[config.mk]
export PLATFORM = asap7
export DESIGN_NAME = formula_enum_sequencer_flat
export DESIGN_NICKNAME = d
export VERILOG_FILES = /design/src/rtl/formula_enum_sequencer_if.sv /design/src/rtl/formula_enum_sequencer.sv /design/src/flat_wrapper.sv
export SDC_FILE = /design/constraint.sdc
export NUM_CORES = 1
export LEC_CHECK = 0
export BUFFER_PORTS_ARGS = -buffer_cell BUFx4_ASAP7_75t_R
export CAP_MARGIN = 20
export CORE_ASPECT_RATIO = 0.8
export CORE_MARGIN = 1
export CORE_UTILIZATION = 30
export CORNER = BC
export CTS_CLUSTER_SIZE = 24
export DETAILED_ROUTE_END_ITERATION = 10
export PLACE_DENSITY = 0.48
export SLEW_MARGIN = 25
export SYNTH_ARGS = -nofsm -noshare
export SYNTH_HDL_FRONTEND = slang
export SYNTH_SLANG_ARGS = --single-unit
[constraint.sdc]
# times in ps, capacitances in fF
create_clock -name clk -period 280 [get_ports clk]
set_clock_uncertainty 20 [all_clocks]
set_input_delay 56 -clock clk [delete_from_list [all_inputs] [get_ports clk]]
set_output_delay 56 -clock clk [all_outputs]
set_load 2 [all_outputs]
[src/rtl/formula_enum_sequencer_if.sv]
// ============================================================================
// Module   : formula_enum_sequencer_if
// Brief    : Harness/formula-facing signal bundle of formula_enum_sequencer.
// Revision : 1.0  initial release
// ============================================================================
`default_nettype none

interface formula_enum_sequencer_if #(
   parameter int N_VARS = 19,
   parameter int CNT_W  = 20
);
   logic              start;
   logic              abort;
   logic [N_VARS-1:0] fix_mask;
   logic [N_VARS-1:0] fix_val;
   logic [N_VARS-1:0] asg;
   logic              f_out;
   logic              busy;
   logic              done;
   logic              cex_found;
   logic [N_VARS-1:0] cex;
   logic [CNT_W-1:0]  eval_count;

   modport master (
      output start, abort, fix_mask, fix_val, f_out,
      input  asg, busy, done, cex_found, cex, eval_count
   );

   modport slave (
      input  start, abort, fix_mask, fix_val, f_out,
      output asg, busy, done, cex_found, cex, eval_count
   );
endinterface

`default_nettype wire

[src/rtl/formula_enum_sequencer.sv]
// ============================================================================
// Module   : formula_enum_sequencer
// Brief    : Walks a combinational formula through all free-variable
//            assignments, stopping at the first counterexample.
// Revision : 1.0  initial release
// ============================================================================
`default_nettype none

module formula_enum_sequencer #(
   parameter int N_VARS   = 19,
   parameter int EVAL_LAT = 1,
   parameter int CNT_W    = 20
) (
   input  logic                     clk,
   input  logic                     rst,
   formula_enum_sequencer_if.slave  bus
);

   localparam logic [3:0]        LAT     = 4'(EVAL_LAT);
   localparam logic [N_VARS-1:0] ONE_V   = N_VARS'(1);
   localparam logic [CNT_W-1:0]  ONE_C   = CNT_W'(1);

   typedef enum logic [1:0] {
      IDLE = 2'd0,
      EVAL = 2'd1,
      DONE = 2'd2
   } state_t;

   state_t            state;
   state_t            state_nxt;
   logic [3:0]        wait_cnt;
   logic [N_VARS-1:0] mask_l;
   logic [N_VARS-1:0] val_l;
   logic [N_VARS-1:0] asg;
   logic [N_VARS-1:0] cex;
   logic              cex_found;
   logic [CNT_W-1:0]  eval_count;

   logic              accept;
   logic              take;
   logic              free_wrapped;
   logic [N_VARS-1:0] asg_step;

   // Pinned bits are forced to 1 so the carry ripples straight across them.
   assign free_wrapped = &(asg | mask_l);
   assign asg_step     = (((asg | mask_l) + ONE_V) & ~mask_l) | (val_l & mask_l);

   always_comb begin
      state_nxt = state;
      accept    = 1'b0;
      take      = 1'b0;
      case (state)
         IDLE: begin
            if (bus.start) begin
               accept    = 1'b1;
               state_nxt = EVAL;
            end
         end
         EVAL: begin
            if (bus.abort) begin
               state_nxt = IDLE;
            end else if (wait_cnt == LAT) begin
               take = 1'b1;
               if (!bus.f_out || free_wrapped) begin
                  state_nxt = DONE;
               end
            end
         end
         DONE:    state_nxt = IDLE;
         default: state_nxt = IDLE;
      endcase
   end

   always_ff @(posedge clk or posedge rst) begin
      if (rst) begin
         state <= IDLE;
      end else begin
         state <= state_nxt;
      end
   end

   always_ff @(posedge clk or posedge rst) begin
      if (rst) begin
         wait_cnt   <= '0;
         mask_l     <= '0;
         val_l      <= '0;
         asg        <= '0;
         cex        <= '0;
         cex_found  <= 1'b0;
         eval_count <= '0;
      end else if (accept) begin
         mask_l     <= bus.fix_mask;
         val_l      <= bus.fix_val;
         asg        <= bus.fix_val & bus.fix_mask;
         cex        <= '0;
         cex_found  <= 1'b0;
         eval_count <= '0;
         wait_cnt   <= '0;
      end else if (take) begin
         if (eval_count != '1) begin
            eval_count <= eval_count + ONE_C;
         end
         if (!bus.f_out) begin
            cex       <= asg;
            cex_found <= 1'b1;
         end else if (!free_wrapped) begin
            asg      <= asg_step;
            wait_cnt <= '0;
         end
      end else if (state == EVAL && !bus.abort) begin
         wait_cnt <= wait_cnt + 4'd1;
      end
   end

   assign bus.asg        = asg;
   assign bus.busy       = (state == EVAL);
   assign bus.done       = (state == DONE);
   assign bus.cex_found  = cex_found;
   assign bus.cex        = cex;
   assign bus.eval_count = eval_count;

endmodule

`default_nettype wire

[src/flat_wrapper.sv]
// flat-port wrapper written by rule: the top's interface ports become plain ports
module formula_enum_sequencer_flat 
#(
   parameter int N_VARS   = 19,
   parameter int EVAL_LAT = 1,
   parameter int CNT_W    = 20
)
  (clk, rst, bus_start, bus_abort, bus_fix_mask, bus_fix_val, bus_f_out, bus_asg, bus_busy, bus_done, bus_cex_found, bus_cex, bus_eval_count);
  formula_enum_sequencer_if #(.N_VARS(N_VARS), .CNT_W(CNT_W)) bus_i ();
  input  logic clk;
  input  logic rst;
  input wire logic [$bits(bus_i.start)-1:0] bus_start;
  input wire logic [$bits(bus_i.abort)-1:0] bus_abort;
  input wire logic [$bits(bus_i.fix_mask)-1:0] bus_fix_mask;
  input wire logic [$bits(bus_i.fix_val)-1:0] bus_fix_val;
  input wire logic [$bits(bus_i.f_out)-1:0] bus_f_out;
  output wire logic [$bits(bus_i.asg)-1:0] bus_asg;
  output wire logic [$bits(bus_i.busy)-1:0] bus_busy;
  output wire logic [$bits(bus_i.done)-1:0] bus_done;
  output wire logic [$bits(bus_i.cex_found)-1:0] bus_cex_found;
  output wire logic [$bits(bus_i.cex)-1:0] bus_cex;
  output wire logic [$bits(bus_i.eval_count)-1:0] bus_eval_count;
  assign bus_i.start = bus_start;
  assign bus_i.abort = bus_abort;
  assign bus_i.fix_mask = bus_fix_mask;
  assign bus_i.fix_val = bus_fix_val;
  assign bus_i.f_out = bus_f_out;
  assign bus_asg = bus_i.asg;
  assign bus_busy = bus_i.busy;
  assign bus_done = bus_i.done;
  assign bus_cex_found = bus_i.cex_found;
  assign bus_cex = bus_i.cex;
  assign bus_eval_count = bus_i.eval_count;
  formula_enum_sequencer #(.N_VARS(N_VARS), .EVAL_LAT(EVAL_LAT), .CNT_W(CNT_W)) u_core (.clk(clk), .rst(rst), .bus(bus_i));
endmodule
* Yosys cells after proc, flatten, opt, wreduce, memory -nomap -nowiden
Cells that the tools add are included.
** Storage, ports and cells
- Register bits :: 103
- Bits of input ports :: 43
- Output and inout bits :: 61
- Word-level logic and storage cells :: 71
** Operators by class
- Add/subtract/negate cells :: 3
- Eq/ne operators :: 11
- Mux-type cells :: 28
- Bitwise logic cells :: 6
- Reduce and logical (&&, ||, !) cells :: 15
** Operators with widths (count)
- 19-bit 2-to-1 mux :: 7
- 20-bit 2-to-1 mux :: 3
- 19-bit bitwise AND :: 3
- 19-bit bitwise OR :: 2
- 20-bit by 1-bit adder with 20-bit output, second input constant :: 1
- 4-bit 2-to-1 mux :: 5
- 20-bit inequality test, second input constant :: 1
- 19-bit by 1-bit adder with 19-bit output, second input constant :: 1
- 19-bit inverter :: 1
- 19-bit AND reduction :: 1
- 3-bit by 2-bit inequality test with 1-bit output, second input constant :: 4
- 3-bit AND reduction :: 3
- 1-bit 2-to-1 mux :: 8
- 2-bit 2-to-1 mux :: 4
- 2-bit nonzero test :: 3
- 4-bit by 1-bit adder with 4-bit output, second input constant :: 1
- 4-bit by 1-bit == test with 1-bit output, second input constant :: 1
- 2-bit by 1-bit inequality test with 1-bit output, second input constant :: 2
- 2-bit one-hot mux with 2 select lines :: 1
- 2-bit AND reduction :: 2
- 3-bit nonzero test :: 1
- 2-bit by 1-bit == test with 1-bit output, second input constant :: 1
- 2-bit == test, second input constant :: 1
- 1-bit zero test :: 2
- other kinds (4) :: 4

* Longest topological paths before layout
Gate-level depths: netlist (run 1).
- Depth in word-level cells :: 8
- Gate-level depth with buffers :: 8
- Depth with buffers taken out :: 5

* Worst setup path after synthesis (run 1)
Ideal clock, no wire load.
- Kind :: reg2reg
- From :: register u_core.eval_count[12] (netlist: u_core.bus.eval_count[12])
- To :: register u_core.eval_count[12] (netlist: u_core.bus.eval_count[12])
- Library setup time :: 15.2 ps
- Arrival :: 210.6 ps
- Required time :: 244.8 ps
- Slack :: 34.2 ps
- Cell stages (with the launch flop) :: 8
- Path buffers :: 2
- Period minus slack after synthesis :: 245.8 ps
- Cell sequence :: DFFASRHQNx1 > OR5x1 > BUFx3 > NOR3x1 > AOI211x1 > BUFx6f > AO21x2 > AOI21x1
** On the way
- Longest elaborated chain between the ends :: 4
- Elaborated cells on any way between the ends :: 7
- Classes of those cells :: add/sub: 1; eq/ne: 1; mux: 3; reduce/logical: 2
** Ends and longest elaborated chain
- start: declaration :: RTL line formula_enum_sequencer.sv:37 : logic [CNT_W-1:0] eval_count;
- start signal: assignment :: RTL line formula_enum_sequencer.sv:101 : eval_count <= eval_count + ONE_C;
- 20-bit by 1-bit adder with 20-bit output :: RTL line formula_enum_sequencer.sv:101
- 20-bit 2-to-1 mux :: RTL line formula_enum_sequencer.sv:100 : if (eval_count != '1) begin
- 20-bit 2-to-1 mux :: RTL line formula_enum_sequencer.sv:99 : end else if (take) begin
- 20-bit 2-to-1 mux :: RTL line formula_enum_sequencer.sv:91 : end else if (accept) begin
Parallel ways exist; a longest one is shown, timed or not. The select of a mux whose other input is x is not followed.
A chain may end at the register's enable or synchronous reset.

* Worst setup path in the final report (run 1)
- From :: register u_core.eval_count[3] (netlist: u_core.bus.eval_count[3])
- To :: register u_core.eval_count[18] (netlist: u_core.bus.eval_count[18])
Same word-level chain as after synthesis.

==> run summary, run 1 <==
### Outcome
- **status** complete, no violations

### Layout
- **relative area change from synthesis to final layout** 25.5%
- **area of the multi-input gates** 44.0 µm²
- **net count reported at finish** 924
- **Antenna Cells** 0
- **Final Non-Filler Cells** 1,000
- **summed area of non-filler cells in the final layout** 113 µm²
- **core utilization of the finished layout** 38.1%
- **area taken by flip-flops and latches** 39.0 µm²
- **share of post-route cells with drive strength above 1** 39.3%
- **number of filler cells placed in the layout** 1,465

### Synthesis
- **register area share after synthesis** 43.2%
- **Cell variety after synth** 42
- **Most used DFF post-synth** DFFASRHQNx1_ASAP7_75t_R
- **average size of a mapped cell** 0.141 µm²
- **number of synthesized register bits** 103
- **list of most frequent post-synthesis cells** DFFASRHQNx1_ASAP7_75t_R, INVx1_ASAP7_75t_R, OA21x2_ASAP7_75t_R
- **top-area cell type share of the netlist area** 43.2%
- **proportion of synthesized flip-flops having asynchronous set or reset** 100%
- **top-count cell post-synth** DFFASRHQNx1_ASAP7_75t_R
- **cells after synthesis** 640
- **top cells by area in the synthesized netlist** DFFASRHQNx1_ASAP7_75t_R, OA21x2_ASAP7_75t_R, INVx1_ASAP7_75t_R, AO21x1_ASAP7_75t_R, NAND2x1_ASAP7_75t_R
- **cell taking the most area after synthesis** DFFASRHQNx1_ASAP7_75t_R
- **number of warnings issued by yosys** 1
- **post-synth design cell area** 90.4 µm²

### Route
- **number of vias per cell after detailed routing** 7.29
- **antenna viol nets, final** 0
- **count of vias placed by the detailed router** 7,286
- **starting DRC count in detailed routing** 171
- **remaining routing DRC violations** 0
- **first drt pass iteration count** 4
- **Routed wire per std cell** 2.39 µm
- **routed wire length** 2.39 mm

### Floorplanning
- **Total Die Area** 375 µm²
- **Die Y-Extent** 17.5 µm
- **FP Rows** 57
- **number of I/O pins** 104
- **Initial Util** 30.4%
- **Die X** 21.4 µm
- **area of the placeable core** 298 µm²

### Clock tree
- **CTS Root Cell** BUFx4_ASAP7_75t_R
- **CTS tree** built
- **clk sinks** 103
- **CTS clk-pin slew, worst paths** 25 ps
- **Worst-Skew Late Latency** 52 ps
- **count of instances resized after the clock tree is built** 0
- **CTS Buffer Depth** 2
- **TritonCTS Buffers** 9
- **CTS H-Tree Depth** 3

### Placement
- **placed inst area** 110 µm²
- **count of port buffers added during placement** 103
- **detailed placement HPWL** 1.81 mm
- **gpl congestion** 0.551
- **worst setup slack after placement** 18.3 ps
- **placed cell count** 964

### Setup path
- **CP Capture Type** flop
- **endpoint required time on the critical path** 297 ps
- **maximum net fanout on the critical path** 19
- **type of the worst setup path** flop to flop
- **data arrival time of the critical path** 287 ps
- **Critical Path Source Type** flop

### STA
- **setup tns final** 0 ps
- **maximum achievable frequency** 3700 MHz
- **number of slew-limit violations in the final report** 0
- **worst-case headroom to the max-slew limit** 62.2%
- **Worst Max-Slew Pin Slew** 121 ps
- **final critical-path share of the clock period** 96.4%
- **post-layout min period** 270 ps
- **count of endpoints failing setup in the final report** 0
- **min setup slack post-route** 10.0 ps
- **setup repair after global routing missed its margin** no
- **final count of hold timing violations** 0

### GRT
- **all-layer global routing usage** 7.68%
- **pin count of the biggest net entering global routing** 53
- **via count of the first global-routing pass** 6,448
- **grt ovf** 0
- **wire length of the first global-routing pass** 3.59 mm

### Pwr
- **Peak VDD IR** 5.94 mV
- **Power Density** 26,000 nW/µm²
- **Static Leak** 58.2 nW

### Worst hold path
- **class of the worst hold path** input pin to flop

### Run
- **# Max-Cap Violations** 0

[cell usage in the layout, fill, tap and decap left out, drive strengths merged, types with 6 or more instances in the layout]
cell type	n
TIEHI	103
OA21	74
OA211	16
AO32	19
NAND2	40
BUF	182
NOR2	12
AND2	19
INV	90
AND4	12
AO211	9
OAI21	12
OR3	26
AO21	42
OR5	9
OR4	15
AOI22	6
DFFASRHQN	103
AOI21	12
AND3	31
OR2	16
[path summary, 6_finish.rpt]
check	startpoint	end	cells past startpoint	slack (ps)
worst max-delay path	u_core.bus.eval_count[3]	u_core.bus.eval_count[18]	5	10
min in group asynchronous	rst	u_core.bus.eval_count[8]	2	12
max in group asynchronous	rst	u_core.bus.asg[0]	3	162
worst min register to register	u_core.bus.cex_found	u_core.bus.cex_found	1	20
worst min-delay path	bus_fix_val[0]	u_core.val_l[0]	2	3
worst max register to register	u_core.bus.eval_count[3]	u_core.bus.eval_count[18]	5	10
[routing by layer]
metal	wire, µm	up-vias	part of all wire (%)	GRT usage, %
M1	-	2647	-	-
M2	1070	4146	45	19.8
M3	1050	408	44	13.8
M4	206	85	8.6	2.30
M5	70	0	2.9	1.95
M6	0	0	0	0
M7	0	-	0	0
[logic make-up after synthesis]
group | synth area share, %
xor gates and xnor gates | 0.710
other | 0.0484
buffers and inverters | 8.15
DFF | 43.2
and+or+nand+nor | 19.6
AOI/OAI and AO/OA | 28.3
[final cells by class]
| class | instances | share of cell area [%] |
|---|---|---|
| clock buffer | 11 | 0.939 |
| clock inverter | 5 | 0.797 |
| inverter | 87 | 3.37 |
| multi-input combinational | 406 | 38.8 |
| sequential | 103 | 34.4 |
| tap | 114 | 2.93 |
| tie | 103 | 3.97 |
| timing repair buffer | 171 | 14.7 |
[report_power, final]
group	switching [mW]	total (mW)	internal, mW	leakage (nW)
Sequential	0.153	0.910	0.757	11.7
Clock	0.206	0.307	0.101	1.16
Combinational	0.848	1.73	0.886	45.4
Total	1.21	2.95	1.74	58.2
[critical path, cell delays in order, from the launching register on]
cell,delay (ps)
DFFASRHQNx1_ASAP7_75t_R,55
OR5x1_ASAP7_75t_R,60
NOR3x2_ASAP7_75t_R,25
AO211x2_ASAP7_75t_R,48
OA211x2_ASAP7_75t_R,27
AO21x1_ASAP7_75t_R,12
[what timing repair did]
item                      4_1_cts  5_1_grt
hold buffers                    9       11
setup buffers                   0        0
hold endpoints to repair        9       11
[registers in the layout (all words and copies together) (netlist names)]
register and flops:
u_core.val_l 19, u_core.bus.cex_found 1, u_core.wait_cnt 4, u_core.state 2
u_core.mask_l 19, u_core.bus.cex 19, u_core.bus.eval_count 20, u_core.bus.asg 19
[stage by stage]
step	hold slack [ps]	power, mW
floorplan	18.3	2.20
global placement	19.4	2.64
detailed placement	19.7	2.65
CTS	0.0283	2.96
global route	0.0534	3.06
finish	3.05	2.95
Power figures use the tool's default switching activity.
==> run 2, diff against run 1 <==
==> constraint.sdc (replaced) <==
# times in ps, capacitances in fF
create_clock -name clk -period 344 [get_ports clk]
set_clock_uncertainty 20 [all_clocks]
set_input_delay 68.8 -clock clk [delete_from_list [all_inputs] [get_ports clk]]
set_output_delay 68.8 -clock clk [all_outputs]
set_load 2 [all_outputs]
==> run 2 against run 1 <==
Via count is 2.9% lower; power is 22% lower; combinational power is 28% lower; clock-buffer cell count is 1 higher; core utilization is 1.6 points lower; die area stayed put; first-iteration DRC count is 21% lower; maximum frequency is 9.8% lower; register-to-register slack better by 35 ps; global-route usage is 0.24 points lower; non-clock buffer count is 52 lower; largest cell class unchanged; largest power group unchanged.
==> run summary, run 2 (synthesized netlist as in run 1, its figures left out) <==
### Outcome
- **status** complete, no violations

### Route
- **Routed wire per std cell** 2.45 µm, +2.5%
- **M2 Routed Length** 1.02 mm, -4.6%
- **count of vias placed by the detailed router** 7,073, -2.9%
- **number of vias per cell after detailed routing** 7.46, +2.4%
- **first drt pass iteration count** 4, unchanged
- **routed wire length** 2.32 mm, -2.8%
- **antenna viol nets, final** 0, unchanged
- **M4 wire length** 208 µm, +0.97%
- **remaining routing DRC violations** 0, unchanged
- **starting DRC count in detailed routing** 135, -21%
- **total M3 wirelength after detailed routing** 1.03 mm, -1.6%

### Layout
- **flip-flop count of the largest register, all copies and words added** 20, unchanged
- **Final Non-Filler Cells** 948, -5.2%
- **Antenna Cells** 0, unchanged
- **relative area change from synthesis to final layout** 20.2%
- **register containing the most flip-flops in the final layout** u_core.bus.eval_count
- **net count reported at finish** 872, -5.6%
- **most common library cell in the layout ignoring fill and taps** BUFx4_ASAP7_75t_R
- **leading cell types in the layout, fill and taps excluded** BUFx4_ASAP7_75t_R, DFFASRHQNx1_ASAP7_75t_R, TIEHIx1_ASAP7_75t_R, INVx1_ASAP7_75t_R, OA21x2_ASAP7_75t_R
- **share of post-route cells with drive strength above 1** 35.5%, -3.8 points
- **number of filler cells placed in the layout** 1,448, -1.2%

### Pwr
- **internal power contribution** 1.35 mW, -23%
- **Power Density** 21,200 nW/µm², -19%
- **Psw** 954 µW, -21%
- **switching part of the total power** 41.4%, +0.50 points
- **clock network fraction of design power** 10.9%, +0.5 points
- **sequential group share of total power** 34.7%, +3.9 points
- **combinational cell fraction of total power** 54.3%, -4.5 points
- **Peak VDD IR** 4.85 mV, -18%
- **Static Leak** 55.0 nW, -5.4%

### Floorplanning
- **area of the placeable core** 298 µm², unchanged
- **FP Rows** 57, unchanged
- **Total Die Area** 375 µm², unchanged
- **Initial Util** 30.4%, unchanged
- **Die Y-Extent** 17.5 µm, unchanged
- **number of I/O pins** 104, unchanged
- **Die X** 21.4 µm, unchanged

### Setup path
- **ordered list of cells on the worst path** AO22x1 -> OR5x1 -> OA31x2 -> AO21x1 -> OA221x2
- **CP Capture Type** flop
- **maximum net fanout on the critical path** 11, -8
- **type of the worst setup path** flop to flop
- **Critical Path Source Type** flop
- **largest stage delay on the critical path** 66 ps, +6 ps
- **worst reg2reg path depth** 5, unchanged
- **endpoint required time on the critical path** 369 ps, +73 ps
- **data arrival time of the critical path** 325 ps, +38 ps
- **Critical Path Slowest Stage Cell** DFFASRHQNx1_ASAP7_75t_R

### GRT
- **all-layer global routing usage** 7.44%, -0.24 points
- **grt ovf** 0, unchanged
- **pin count of the biggest net entering global routing** 61, +15%
- **wire length of the first global-routing pass** 3.50 mm, -2.5%
- **via count of the first global-routing pass** 6,364, -1.3%

### STA
- **setup repair after global routing missed its margin** no
- **Worst Max-Slew Pin Slew** 153 ps, +31.5 ps
- **maximum achievable frequency** 3340 MHz, -9.8%
- **setup tns final** 0 ps, unchanged
- **final critical-path share of the clock period** 87.0%, -9.4 points
- **count of endpoints failing setup in the final report** 0, unchanged
- **post-layout min period** 299 ps, +29.2 ps
- **final count of hold timing violations** 0, unchanged
- **number of slew-limit violations in the final report** 0, unchanged
- **worst-case headroom to the max-slew limit** 52.3%, -9.9 points

### Worst hold path
- **class of the worst hold path** input pin to flop
- **number of cells on the worst hold path** 2, unchanged

### Placement
- **placed cell count** 932, -3.3%
- **count of port buffers added during placement** 103, unchanged
- **gpl congestion** 0.568, +3.2%
- **detailed placement HPWL** 1.75 mm, -3.8%

### Clock tree
- **CTS clk-pin slew, worst paths** 25 ps, about the same
- **CTS Root Cell** BUFx4_ASAP7_75t_R
- **number of buffers inserted by post-CTS setup repair** 0, unchanged
- **CTS Buffer Depth** 2, unchanged
- **CTS tree** built
- **Worst-Skew Late Latency** 51 ps, about the same
- **number of hold buffers added after cts** 0, -9
- **clk sinks** 103, unchanged
- **TritonCTS Buffers** 9, unchanged
- **CTS H-Tree Depth** 3, unchanged
- **count of instances resized after the clock tree is built** 0, unchanged

### Run
- **# Max-Cap Violations** 0, unchanged

-- run 2: path summary, 6_finish.rpt --
| check | from | end | slack, ps |
|---|---|---|---|
| min in group asynchronous | rst | u_core.bus.asg[5] | 16 |
| setup / recovery | u_core.mask_l[0] | u_core.bus.asg[16] | 45 |
| setup reg to reg | u_core.mask_l[0] | u_core.bus.asg[16] | 45 |
| hold / removal | bus_fix_mask[11] | u_core.mask_l[11] | 15 |
| max in group asynchronous | rst | u_core.val_l[0] | 233 |
| hold reg to reg | u_core.bus.cex_found | u_core.bus.cex_found | 20 |
-- run 2: power groups by stage --
stage          clock network, mW  logic [mW]  registers [mW]
6_report                   0.252        1.25           0.800
5_1_grt                    0.269        1.31           0.812
4_1_cts                    0.259        1.26           0.798
3_5_place_dp                   0        1.25           0.811
3_3_place_gp                   0        1.25           0.807
2_1_floorplan                  0        1.03           0.765
-- run 2: worst max-delay path: cells and delay by family (launching register included) --
family,cells,cell delay (ps)
flip-flops,1,66
AND/OR/NAND/NOR,1,43
AO/OA/AOI/OAI,4,163
-- run 2: area by class of cell --
cell class	count	area (µm²)	area share [%]
tie	103	4.51	4.15
tap	114	3.32	3.06
clock inverter	4	0.365	0.335
sequential	103	39.0	35.9
clock buffer	12	1.24	1.14
timing repair buffer	119	12.3	11.3
inverter	87	3.82	3.52
multi-input combinational	406	44.0	40.5
-- run 2: per-stage QoR --
stage | setup slack, ps | cell area (µm²) | hold WS (ps) | util, % | power [mW]
5_1_grt | 38.8 | 109 | 11.6 | 36.5 | 2.39
2_1_floorplan | 65.8 | 94.8 | 18.3 | - | 1.79
4_1_cts | 45.7 | 109 | 13.5 | 36.5 | 2.31
3_3_place_gp | 54.5 | 107 | 20.3 | 36.0 | 2.06
3_5_place_dp | 49.3 | 107 | 20.2 | 36.0 | 2.06
6_report | 44.8 | 109 | 15.0 | 36.5 | 2.30
-- run 2: per-layer routing --
layer / vias to the layer above / part of all wire [%] / track usage (%)
M1: 2543 / - / -
M2: 4031 / 44 / 19.3
M3: 413 / 44 / 13.4
M4: 86 / 9.0 / 2.16
M5: 0 / 2.9 / 1.77
M6: 0 / 0 / 0
M7: - / 0 / 0
==> run 3, diff against run 2 <==
--- a/config.mk
+++ b/config.mk
@@ -5,6 +5,7 @@
 export SDC_FILE = /design/constraint.sdc
 export NUM_CORES = 1
 export LEC_CHECK = 0
+export ABC_AREA = 1
 export BUFFER_PORTS_ARGS = -buffer_cell BUFx4_ASAP7_75t_R
 export CAP_MARGIN = 20
 export CORE_ASPECT_RATIO = 0.8
==> run 3 against run 2 <==
Global-route usage down 0.71 points; area after synthesis fell by 0.87%; largest power group unchanged; critical path depth increased by 5; critical path type unchanged; largest cell class unchanged; maximum frequency up 0.66%; clock power rose by 2%.
==> run summary, run 3 <==
### STA
- **setup repair after global routing missed its margin** no
- **Worst Max-Slew Pin Slew** 146 ps, -6.63 ps
- **maximum achievable frequency** 3360 MHz, +0.66%
- **setup tns final** 0 ps, unchanged
- **count of endpoints failing setup in the final report** 0, unchanged
- **worst-case headroom to the max-slew limit** 54.4%, +2.1 points
- **final critical-path share of the clock period** 86.4%, -0.57 points
- **final count of hold timing violations** 0, unchanged
- **post-layout min period** 297 ps, -1.97 ps
- **number of slew-limit violations in the final report** 0, unchanged

### Layout
- **core utilization of the finished layout** 37.3%, +0.77 points
- **register containing the most flip-flops in the final layout** u_core.bus.eval_count
- **share of post-route cells with drive strength above 1** 20.8%, -15 points
- **flip-flop count of the largest register, all copies and words added** 20, unchanged
- **relative area change from synthesis to final layout** 21.4%
- **net count reported at finish** 910, +4.4%
- **Antenna Cells** 0, unchanged
- **leading cell types in the layout, fill and taps excluded** BUFx4_ASAP7_75t_R, DFFASRHQNx1_ASAP7_75t_R, TIEHIx1_ASAP7_75t_R, NAND2x1_ASAP7_75t_R, INVx1_ASAP7_75t_R
- **most common library cell in the layout ignoring fill and taps** BUFx4_ASAP7_75t_R

### Route
- **M4 wire length** 126 µm, -39%
- **routed wire length** 2.04 mm, -12%
- **total M3 wirelength after detailed routing** 866 µm, -16%
- **starting DRC count in detailed routing** 158, +17%
- **first drt pass iteration count** 3, -1
- **Routed wire per std cell** 2.08 µm, -15%
- **remaining routing DRC violations** 0, unchanged
- **number of vias per cell after detailed routing** 6.52, -13%
- **count of vias placed by the detailed router** 6,420, -9.2%
- **antenna viol nets, final** 0, unchanged
- **M2 Routed Length** 976 µm, -4.0%

### Clock tree
- **CTS H-Tree Depth** 3, unchanged
- **CTS Root Cell** BUFx4_ASAP7_75t_R
- **count of instances resized after the clock tree is built** 0, unchanged
- **TritonCTS Buffers** 9, unchanged
- **CTS tree** built
- **CTS Buffer Depth** 2, unchanged
- **number of buffers inserted by post-CTS setup repair** 0, unchanged
- **CTS clk-pin slew, worst paths** 23 ps, -2 ps
- **clk sinks** 103, unchanged
- **number of hold buffers added after cts** 0, unchanged
- **Worst-Skew Late Latency** 52 ps, about the same

### Outcome
- **status** complete, no violations

### Synthesis
- **cell taking the most area after synthesis** DFFASRHQNx1_ASAP7_75t_R
- **Cell variety after synth** 33, -21%
- **top-count cell post-synth** DFFASRHQNx1_ASAP7_75t_R
- **number of warnings issued by yosys** 1, unchanged
- **average size of a mapped cell** 0.135 µm², -4.3%
- **register area share after synthesis** 43.6%, +0.38 points
- **post-synth design cell area** 89.6 µm², -0.87%
- **number of synthesized register bits** 103, unchanged
- **proportion of synthesized flip-flops having asynchronous set or reset** 100%, unchanged
- **Most used DFF post-synth** DFFASRHQNx1_ASAP7_75t_R
- **list of most frequent post-synthesis cells** DFFASRHQNx1_ASAP7_75t_R, NAND2x1_ASAP7_75t_R, INVx1_ASAP7_75t_R
- **cells after synthesis** 663, +3.6%
- **top-area cell type share of the netlist area** 43.6%, +0.38 points
- **top cells by area in the synthesized netlist** DFFASRHQNx1_ASAP7_75t_R, NAND2x1_ASAP7_75t_R, NOR2x1_ASAP7_75t_R, OAI21x1_ASAP7_75t_R, AO21x1_ASAP7_75t_R

### Floorplanning
- **number of I/O pins** 104, unchanged
- **Initial Util** 30.7%, +0.36 points
- **Total Die Area** 372 µm², -0.78%
- **FP Rows** 56, -1.8%
- **Die X** 21.3 µm, -0.40%
- **Die Y-Extent** 17.5 µm, -0.39%
- **area of the placeable core** 291 µm², -2.0%

### Placement
- **count of port buffers added during placement** 103, unchanged
- **gpl congestion** 0.542, -4.7%
- **detailed placement HPWL** 1.56 mm, -11%

### Setup path
- **largest stage delay on the critical path** 52 ps, -15 ps
- **Critical Path Slowest Stage Cell** DFFASRHQNx1_ASAP7_75t_R
- **data arrival time of the critical path** 324 ps, about the same
- **CP Capture Type** flop
- **worst reg2reg path depth** 10, +5
- **maximum net fanout on the critical path** 11, unchanged
- **worst flop-to-flop path startpoint** u_core.mask_l[0]
- **ordered list of cells on the worst path** NAND2x1 -> NAND2x2 -> NOR2x2 -> NAND2x2 -> NOR2x1 -> AOI21x1 -> AOI21x1 -> BUFx3 -> NAND2x1 -> OAI21x1
- **endpoint required time on the critical path** 371 ps, about the same
- **type of the worst setup path** flop to flop
- **R2R setup slack** 47 ps, +2 ps
- **Critical Path Source Type** flop
- **destination of the worst register-to-register timing path** u_core.bus.asg[16]

### Pwr
- **Static Leak** 52.4 nW, -4.8%
- **internal power contribution** 1.11 mW, -18%
- **Peak VDD IR** 3.62 mV, -25%
- **clock network fraction of design power** 12.7%, +1.8 points
- **sequential group share of total power** 34.3%, -0.4 points
- **switching part of the total power** 45.0%, +3.6 points
- **combinational cell fraction of total power** 53.0%, -1.3 points
- **Power Density** 18,500 nW/µm², -13%
- **Psw** 907 µW, -4.9%

### GRT
- **grt ovf** 0, unchanged
- **all-layer global routing usage** 6.73%, -0.71 points
- **via count of the first global-routing pass** 5,887, -7.5%
- **pin count of the biggest net entering global routing** 53, -13%
- **wire length of the first global-routing pass** 3.14 mm, -10%

### Worst hold path
- **class of the worst hold path** input pin to asynchronous set/reset pin

### Run
- **# Max-Cap Violations** 0, unchanged

run 3: changes by cell type after synthesis, moves of 14 or more:
cell,before,now
NOR2x1_ASAP7_75t_R,12,75
OA21x2_ASAP7_75t_R,74,11
NAND2x1_ASAP7_75t_R,40,101
OAI21x1_ASAP7_75t_R,12,53
OR3x1_ASAP7_75t_R,24,0
AO21x1_ASAP7_75t_R,41,63
OA211x2_ASAP7_75t_R,16,1
AOI21x1_ASAP7_75t_R,12,26
OR2x2_ASAP7_75t_R,15,1
run 3: final cells by class:
class                   count  area [µm²]
well taps                 112        3.27
clock buffers              14        1.49
fillers                  1533         183
inverters                 101        4.51
flip-flops and latches    103        39.0
repair buffers            116        11.8
multi-input cells         433        43.9
clock inverters             2       0.175
tie cells                 103        4.51
run 3: worst max-delay path by stage:
stage / start / end
floorplan: rst / u_core.bus.asg[0]
global placement: bus_abort / u_core.bus.eval_count[1]
detailed placement: bus_abort / u_core.bus.eval_count[1]
CTS: u_core.mask_l[0] / u_core.bus.asg[16]
global route: u_core.mask_l[0] / u_core.bus.asg[1]
finish: u_core.mask_l[0] / u_core.bus.asg[16]
run 3: power by group through the flow:
stage               Combinational [mW]  Clock, mW  Sequential (mW)
floorplan                        0.863          0            0.690
global placement                  1.08          0            0.704
detailed placement                1.07          0            0.704
CTS                               1.08      0.265            0.692
global route                      1.13      0.276            0.703
finish                            1.07      0.257            0.691
run 3: kinds of logic after synthesis:
group                     share of synthesized area [%]
other                                            0.0488
buffers and inverters                              7.37
AOI/OAI and AO/OA                                  21.6
and+or+nand+nor                                    25.0
xor gates and xnor gates                           2.33
DFF                                                43.6
run 3: stage by stage:
stage          area, µm²  total power, mW  worst slack, ps  hold WS (ps)  std cells
2_1_floorplan       94.0             1.55             65.8          16.8        765
3_3_place_gp         107             1.78             37.1          18.1        968
3_5_place_dp         107             1.78             34.2          18.1        968
4_1_cts              109             2.03             47.3          7.56        984
5_1_grt              109             2.10             33.1          5.59        984
6_report             109             2.02             46.7          9.59        984
run 3: worst max-delay path, delay by kind of cell, from the launching register on:
family | cells | cell delay [ps]
AOI/OAI and AO/OA | 3 | 69
buffers and inverters | 1 | 35
DFF | 1 | 52
and+or+nand+nor | 6 | 112
run 3: routing by layer:
| layer | vias up | track usage [%] | part of all wire, % |
|---|---|---|---|
| M1 | 2452 | - | - |
| M2 | 3639 | 17.6 | 48 |
| M3 | 257 | 11.5 | 42 |
| M4 | 72 | 2.17 | 6.2 |
| M5 | 0 | 1.95 | 3.6 |
| M6 | 0 | 0 | 0 |
| M7 | - | 0 | 0 |
